===== src/rtl/jk_latch_driver.sv =====
// Command sequencer for a JK latch stage. Each accepted command becomes a
// timed j/k/enable waveform (setup, pulse, hold). The latch q is then sampled
// and returned with a mismatch flag against the expected JK result.
module jk_latch_driver #(
    parameter int unsigned SETUP_CYC     = 1,
    parameter int unsigned PULSE_CYC     = 1,
    parameter int unsigned HOLD_CYC      = 1,
    // op_count value after reset; zero in normal use
    parameter logic [15:0] OP_COUNT_INIT = 16'h0000
) (
    input  logic        clk,
    input  logic        rst_n,
    input  logic        cmd_valid_i,
    output logic        cmd_ready_o,
    input  logic [1:0]  cmd_i,
    output logic        j_o,
    output logic        k_o,
    output logic        enable_o,
    input  logic        q_in_i,
    output logic        rsp_valid_o,
    input  logic        rsp_ready_i,
    output logic        rsp_q_o,
    output logic        rsp_err_o,
    output logic [15:0] op_count_o
);

    localparam int unsigned CNT_W = 8;
    localparam int unsigned OPC_W = 16;

    localparam logic [CNT_W-1:0] SETUP_LD = CNT_W'(SETUP_CYC - 1);
    localparam logic [CNT_W-1:0] PULSE_LD = CNT_W'(PULSE_CYC - 1);
    localparam logic [CNT_W-1:0] HOLD_LD  = CNT_W'(HOLD_CYC - 1);
    localparam logic [OPC_W-1:0] OPC_MAX  = {OPC_W{1'b1}};

    typedef enum logic [2:0] {
        IDLE   = 3'd0,
        SETUP  = 3'd1,
        PULSE  = 3'd2,
        HOLD   = 3'd3,
        SAMPLE = 3'd4,
        RESP   = 3'd5
    } state_e;

    state_e             state_q;
    logic [CNT_W-1:0]   cnt_q;
    logic               cmd_ready_q;
    logic               j_q;
    logic               k_q;
    logic               enable_q;
    logic               rsp_valid_q;
    logic               rsp_q_q;
    logic               rsp_err_q;
    logic               last_q_q;
    logic               known_q;
    logic [OPC_W-1:0]   op_count_q;

    logic               expect_d;
    logic               defined_d;
    logic               err_d;

    // Expected latch output for the captured command and the resulting mismatch flag
    always_comb begin
        expect_d  = 1'b0;
        defined_d = 1'b1;
        unique case ({j_q, k_q})
            2'b01:   expect_d = 1'b0;
            2'b10:   expect_d = 1'b1;
            2'b00:   begin expect_d = last_q_q;  defined_d = known_q; end
            default: begin expect_d = ~last_q_q; defined_d = known_q; end
        endcase
        err_d = defined_d & (q_in_i ^ expect_d);
    end

    // Sequencer FSM with registered latch drives and response outputs
    always_ff @(posedge clk or negedge rst_n) begin
        if (!rst_n) begin
            state_q     <= IDLE;
            cnt_q       <= '0;
            cmd_ready_q <= 1'b1;
            j_q         <= 1'b0;
            k_q         <= 1'b0;
            enable_q    <= 1'b0;
            rsp_valid_q <= 1'b0;
            rsp_q_q     <= 1'b0;
            rsp_err_q   <= 1'b0;
            last_q_q    <= 1'b0;
            known_q     <= 1'b0;
            op_count_q  <= OP_COUNT_INIT;
        end else begin
            unique case (state_q)
                IDLE: begin
                    if (cmd_valid_i && cmd_ready_q) begin
                        j_q         <= cmd_i[1];
                        k_q         <= cmd_i[0];
                        cnt_q       <= SETUP_LD;
                        cmd_ready_q <= 1'b0;
                        state_q     <= SETUP;
                    end
                end
                SETUP: begin
                    if (cnt_q == '0) begin
                        enable_q <= 1'b1;
                        cnt_q    <= PULSE_LD;
                        state_q  <= PULSE;
                    end else begin
                        cnt_q <= cnt_q - CNT_W'(1);
                    end
                end
                PULSE: begin
                    if (cnt_q == '0) begin
                        enable_q <= 1'b0;
                        cnt_q    <= HOLD_LD;
                        state_q  <= HOLD;
                    end else begin
                        cnt_q <= cnt_q - CNT_W'(1);
                    end
                end
                HOLD: begin
                    if (cnt_q == '0) begin
                        state_q <= SAMPLE;
                    end else begin
                        cnt_q <= cnt_q - CNT_W'(1);
                    end
                end
                SAMPLE: begin
                    rsp_q_q     <= q_in_i;
                    rsp_err_q   <= err_d;
                    last_q_q    <= q_in_i;
                    known_q     <= 1'b1;
                    rsp_valid_q <= 1'b1;
                    j_q         <= 1'b0;
                    k_q         <= 1'b0;
                    state_q     <= RESP;
                end
                RESP: begin
                    if (rsp_ready_i) begin
                        rsp_valid_q <= 1'b0;
                        cmd_ready_q <= 1'b1;
                        state_q     <= IDLE;
                        if (op_count_q != OPC_MAX) begin
                            op_count_q <= op_count_q + OPC_W'(1);
                        end
                    end
                end
                default: begin
                    j_q         <= 1'b0;
                    k_q         <= 1'b0;
                    enable_q    <= 1'b0;
                    rsp_valid_q <= 1'b0;
                    cmd_ready_q <= 1'b1;
                    state_q     <= IDLE;
                end
            endcase
        end
    end

    assign cmd_ready_o = cmd_ready_q;
    assign j_o         = j_q;
    assign k_o         = k_q;
    assign enable_o    = enable_q;
    assign rsp_valid_o = rsp_valid_q;
    assign rsp_q_o     = rsp_q_q;
    assign rsp_err_o   = rsp_err_q;
    assign op_count_o  = op_count_q;

endmodule


===== config.mk =====
export PLATFORM = asap7
export DESIGN_NAME = jk_latch_driver
export DESIGN_NICKNAME = d
export VERILOG_FILES = /design/src/rtl/jk_latch_driver.sv
export SDC_FILE = /design/constraint.sdc
export NUM_CORES = 1
export LEC_CHECK = 0
export BUFFER_PORTS_ARGS = -buffer_cell BUFx4_ASAP7_75t_R
export CAP_MARGIN = 10
export CORE_MARGIN = 1
export CORE_UTILIZATION = 40
export CORNER = TC
export DETAILED_ROUTE_END_ITERATION = 12
export PLACE_DENSITY = 0.63
export SLEW_MARGIN = 30
export SYNTH_ARGS = -nofsm -noshare
export SYNTH_HDL_FRONTEND = slang
export SYNTH_SLANG_ARGS = --single-unit

===== constraint.sdc =====
# times in ps, capacitances in fF
create_clock -name clk -period 290 [get_ports clk]
set_input_delay 29 -clock clk [delete_from_list [all_inputs] [get_ports clk]]
set_output_delay 29 -clock clk [all_outputs]
set_load 10 [all_outputs]

After elaboration in Yosys (flattened, before gate mapping)
Index checks and enable logic that the tools add are counted.
{"block": "word_totals", "out_inout_bits": 23, "register_bits": 35, "input_bits": 7, "wordCells": 76}
{"block": "op_classes", "eq_ne": 14, "muxes": 24, "addsub": 2, "n_bitwise": 7, "n_reduce_logical": 18}
{"op": "8-bit two-way mux", "n": 3}
{"op": "8-bit case mux with 3 select lines", "n": 1}
{"op": "3-bit case mux with 6 select lines", "n": 1}
{"op": "16-bit by 1-bit adder with 16-bit output, second input constant", "n": 1}
{"op": "16-bit inequality test, second input constant", "n": 1}
{"op": "4-bit OR reduction", "n": 4}
{"op": "3-bit two-way mux", "n": 5}
{"op": "2-bit inequality test, second input constant", "n": 6}
{"op": "1-bit case mux with 3 select lines", "n": 4}
{"op": "3-bit AND reduction", "n": 4}
{"op": "8-bit logical NOT", "n": 1}
{"op": "1-bit two-way mux", "n": 8}
{"op": "8-bit by 1-bit subtractor with 8-bit output, second input constant", "n": 1}
{"op": "3-bit by 2-bit equality test with 1-bit output, second input constant", "n": 2}
{"op": "3-bit equality test, second input constant", "n": 2}
{"op": "1-bit NOT", "n": 5}
{"op": "5-bit AND reduction", "n": 1}
{"op": "1-bit case mux with 2 select lines", "n": 2}
{"op": "2-bit AND reduction", "n": 2}
{"op": "2-bit OR reduction", "n": 2}
{"op": "3-bit by 1-bit equality test with 1-bit output, second input constant", "n": 1}
{"op": "3-bit logical NOT", "n": 1}
{"op": "3-bit nonzero test", "n": 1}
{"op": "2-bit by 1-bit equality test with 1-bit output, second input constant", "n": 1}
{"op": "other kinds (5)", "n": 5}

Longest topological paths before layout
{"block": "logic_depth", "depth_word": 4, "depth_mapped": 7}

Least setup slack after synthesis
OpenSTA, ideal clock, no wires.
{"block": "synth_path", "path_kind": "flip-flop to flip-flop", "from": "register op_count_q[10] (netlist: op_count_o[10])", "to": "register op_count_q[11] (netlist: op_count_o[11])", "arrival_time_ps": 260.5, "setup_time_ps": 26.2, "setup_slack_ps": 3.3, "path_buffers": 0, "t_required_ps": 263.8, "path_stages_with_launch": 6, "cell_sequence": "DFFASRHQNx1 -> OR4x1 -> OR4x1 -> NAND3x1 -> OR3x1 -> XNOR2x1"}
{"block": "synth_via", "elab_chain_cells": 2}
{"item": "start: declaration", "line_no": "55", "rtl": "logic [OPC_W-1:0] op_count_q;"}
{"item": "start signal: assignment", "line_no": "141", "rtl": "op_count_q <= op_count_q + OPC_W'(1);"}
{"item": "parallel branches: the longest is 2 deep, another holds 16-bit by 1-bit adder with 16-bit output"}
Parallel ways; which one is timed is not known.
A chain may end at the register's enable or synchronous reset.

Worst setup path in the final report
{"block": "layout_path", "from": "register op_count_q[12] (netlist: op_count_o[12])", "to": "register op_count_q[14] (netlist: op_count_o[14])"}
The elaborated chain is that of the path after synthesis.

==> results.sh <==
export IMPL_run_status="finished, final reports clean"
export IMPL_routed_via_count=1882
export IMPL_grt_setup_unrepaired="false"
export IMPL_buffer_ports_inserted=29
export IMPL_hold_buffers=1
export IMPL_period_share=0.9394
export IMPL_yosys_area_top_type_share=0.4698
export IMPL_finalSetupViolCount=0
export IMPL_io_pin_count=30
export IMPL_dieHeight_um=10.40
export IMPL_async_flop_share=1.000
export IMPL_worst_setup_path_type="register to register"
export IMPL_final_max_slew_viol_count=0
export IMPL_rows=30
export IMPL_cts_resized=0
export IMPL_coreArea_um2=67.80
export IMPL_1st_iter_drt_viols=42
export IMPL_cts_buffers_inserted=5
export IMPL_cts_tree="built"
export IMPL_synth_most_common_cell="DFFASRHQNx1_ASAP7_75t_R"
export IMPL_timing_setup_tns_ps=0
export IMPL_timing_hold_violations_final=0
export IMPL_vias_in_the_first_global_route=1732
export IMPL_max_cap_violations=0
export IMPL_rrSetupSlack_ps=18
export IMPL_synthesis_warning_total=1
export IMPL_grt_first_pass_wirelength_um=784
export IMPL_timing_critical_path_buf_inv=0
export IMPL_ff2ff_path_depth=5
export IMPL_worstSetupStartpoint="op_count_o[12]"
export IMPL_synth_cell_types=36
export IMPL_drt_total_wl_um=458
export IMPL_cpMaxStageDelayCell="DFFASRHQNx1_ASAP7_75t_R"
export IMPL_cp_data_arrival_time_ps=306
export IMPL_use_m2=0.1321
export IMPL_finalWorstPathRequiredPeriod_ps=272.4
export IMPL_ys_dominant_reg_cell="DFFASRHQNx1_ASAP7_75t_R"
export IMPL_drt_drc=0
export IMPL_globalplace_congestion=0.5238
export IMPL_grt_ovfl_total=0
export IMPL_max_slew_margin=0.7374
export IMPL_start_util=0.4166
export IMPL_ctsLongestPathBuffers=2
export IMPL_synth_area_top_cells="DFFASRHQNx1_ASAP7_75t_R (47%), INVx1_ASAP7_75t_R (5.0%), OAI21x1_ASAP7_75t_R (4.5%)"
export IMPL_postSynthCellCount=189
export IMPL_grt_m4_usage=0.01996
export IMPL_regToRegStartpoint="op_count_o[12]"
export IMPL_clockRootBuffer="BUFx2_ASAP7_75t_R"
export IMPL_worst_slew_pin_slew_ps=84.02
export IMPL_groute_usage_overall=0.05461
export IMPL_global_route_layer_with_the_greatest_usage="M2"
export IMPL_crit_path_end="op_count_o[14]"
export IMPL_post_cts_setup_driven_buffer_insertion_count=0
export IMPL_ant_nets=0
export IMPL_irDropWorstVdd_uv=4872
export IMPL_power_per_cell_area_nw_per_um2=18390
export IMPL_path_max_fanout=7
export IMPL_cp_start_kind="register"
export IMPL_detailedPlacementHpwl_um=343.6
export IMPL_worstHoldPathType="input port to async pin"
export IMPL_clk_transition_reported_paths_ps=30
export IMPL_power_total_uw=651.7
export IMPL_viasPerCell=5.827
export IMPL_crit_path_frequent_cell="OR4x1_ASAP7_75t_R"
export IMPL_endpoint_kind="register"
export IMPL_finalNetCount=270
export IMPL_leakage_nw=27.92
export IMPL_syn_cell_area_um2=28.24
export IMPL_floorplan_die_width_um=10.40
export IMPL_worst_path_dominant_cell_family="simple AND/OR/NAND/NOR gates"
export IMPL_die_area_um2=108.2
export IMPL_timing_critical_path_slowest_cell_delay_ps=68
export IMPL_synthDominantAreaCellType="DFFASRHQNx1_ASAP7_75t_R"
export IMPL_worst_ep_required_time_ps=323
export IMPL_cells_traversed_along_the_worst_timing_path="OR4x1 > OR4x1 > NAND3x1 > OR3x1 > XNOR2x1"
export IMPL_ys_seq_area_frac=0.4698
export IMPL_timing_fmax_mhz=3671
export IMPL_avgSynthCellArea_um2=0.1494
export IMPL_critical_path_depth=5
export IMPL_firstDrtPassIters=2
export IMPL_clkLatencyLatePin_ps=52
export IMPL_post_drt_wl_per_cell_um=1.418
export IMPL_m3_usage=0.09972
export IMPL_antennaDiodeCount=0
export IMPL_htreeDepth=2
export IMPL_synth_top_cells_by_count="DFFASRHQNx1_ASAP7_75t_R (35), INVx1_ASAP7_75t_R (32), NOR2x1_ASAP7_75t_R (13)"
export IMPL_drive_above_1_share=0.3194
export IMPL_grt_start_max_net_pins=36
export IMPL_finalClockSkew_ps=4.807
export IMPL_area_growth_synth_to_final_pct=25.51
export IMPL_synthesis_stage_register_bit_count=35
export IMPL_reg2reg_to="op_count_o[14]"
export IMPL_cts_num_sinks=35
==> layout make-up <==
type / count / area (µm²)
Fill cell: 375 / 32.35
Clock buffer: 7 / 0.7436
Multi-Input combinational cell: 111 / 12.63
Tie cell: 35 / 1.531
Timing Repair Buffer: 40 / 3.907
Sequential cell: 35 / 13.27
Tap cell: 60 / 1.750
Inverter: 35 / 1.618
==> power by group <==
part / internal [mW] / total, mW / switching [mW]
logic: 0.148 / 0.350 / 0.202
clock network: 0.0435 / 0.0890 / 0.0455
registers: 0.173 / 0.212 / 0.0390
total: 0.365 / 0.652 / 0.287
==> per-stage QoR <==
step | hold WS, ps | std cells | utilization | setup slack [ps] | instance area, µm²
3_5_place_dp | 49.46 | 315 | 0.5108 | 19.77 | 34.63
6_report | 2.740 | 323 | 0.5228 | 17.56 | 35.44
5_1_grt | 0.8715 | 323 | 0.5228 | 9.657 | 35.44
4_1_cts | 2.904 | 323 | 0.5228 | 18.24 | 35.44
3_3_place_gp | 49.30 | 315 | 0.5108 | 23.58 | 34.63
2_1_floorplan | 2.332 | 223 | - | 3.333 | 29.73
==> worst min path at each step <==
stage | from | end | slack [ps] | cells past startpoint
6_report | rst_n | op_count_o[7] | 3 | 2
5_1_grt | q_in_i | last_q_q | 0.9 | 2
4_1_cts | q_in_i | last_q_q | 3 | 2
3_5_place_dp | rst_n | op_count_o[4] | 49 | 1
3_3_place_gp | rst_n | op_count_o[5] | 49 | 1
2_1_floorplan | rst_n | cmd_ready_o | 2 | 0
==> sequential cells by signal, indices dropped and copies added, names as in the netlist <==
register / count
cnt_q: 8
j_o: 1
k_o: 1
cmd_ready_o: 1
last_q_q: 1
enable_o: 1
known_q: 1
op_count_o: 16
rsp_err_o: 1
state_q: 3
rsp_valid_o: 1
==> worst register-to-register path: stages, from the launching register on <==
cell and delay (ps):
DFFASRHQNx1_ASAP7_75t_R 68, OR4x1_ASAP7_75t_R 46, OR4x1_ASAP7_75t_R 47, NAND3x1_ASAP7_75t_R 37, OR3x1_ASAP7_75t_R 34, XNOR2x1_ASAP7_75t_R 24
==> metal layers <==
layer  wire length (µm)  up-vias
M1                    -      732
M2                  197     1049
M3                  211       79
M4                   32       22
M5                   17        0
M6                    0        0
M7                    0        -
==> placed cells by master, fill, tap and decap left out, types with 6 or more instances in the layout <==
cell and n:
DFFASRHQNx1_ASAP7_75t_R 35, TIEHIx1_ASAP7_75t_R 35, INVx1_ASAP7_75t_R 32, BUFx4_ASAP7_75t_R 29, NOR2x1_ASAP7_75t_R 13, AO21x1_ASAP7_75t_R 12
OAI21x1_ASAP7_75t_R 11, BUFx3_ASAP7_75t_R 10, AND2x2_ASAP7_75t_R 8, XNOR2x1_ASAP7_75t_R 7, OR4x1_ASAP7_75t_R 6, BUFx2_ASAP7_75t_R 6
==> cell families (layout without fill, tap and decap cells) <==
logic type,count (synthesis),count (layout),synth area share
AND/OR/NAND/NOR,53,53,0.1915
buffers and inverters,42,82,0.08157
other,1,35,0.001549
XOR/XNOR,12,12,0.07176
AO/OA/AOI/OAI,46,46,0.1838
flip-flops,35,35,0.4698
No activity file was read; power rests on OpenSTA's default activity.
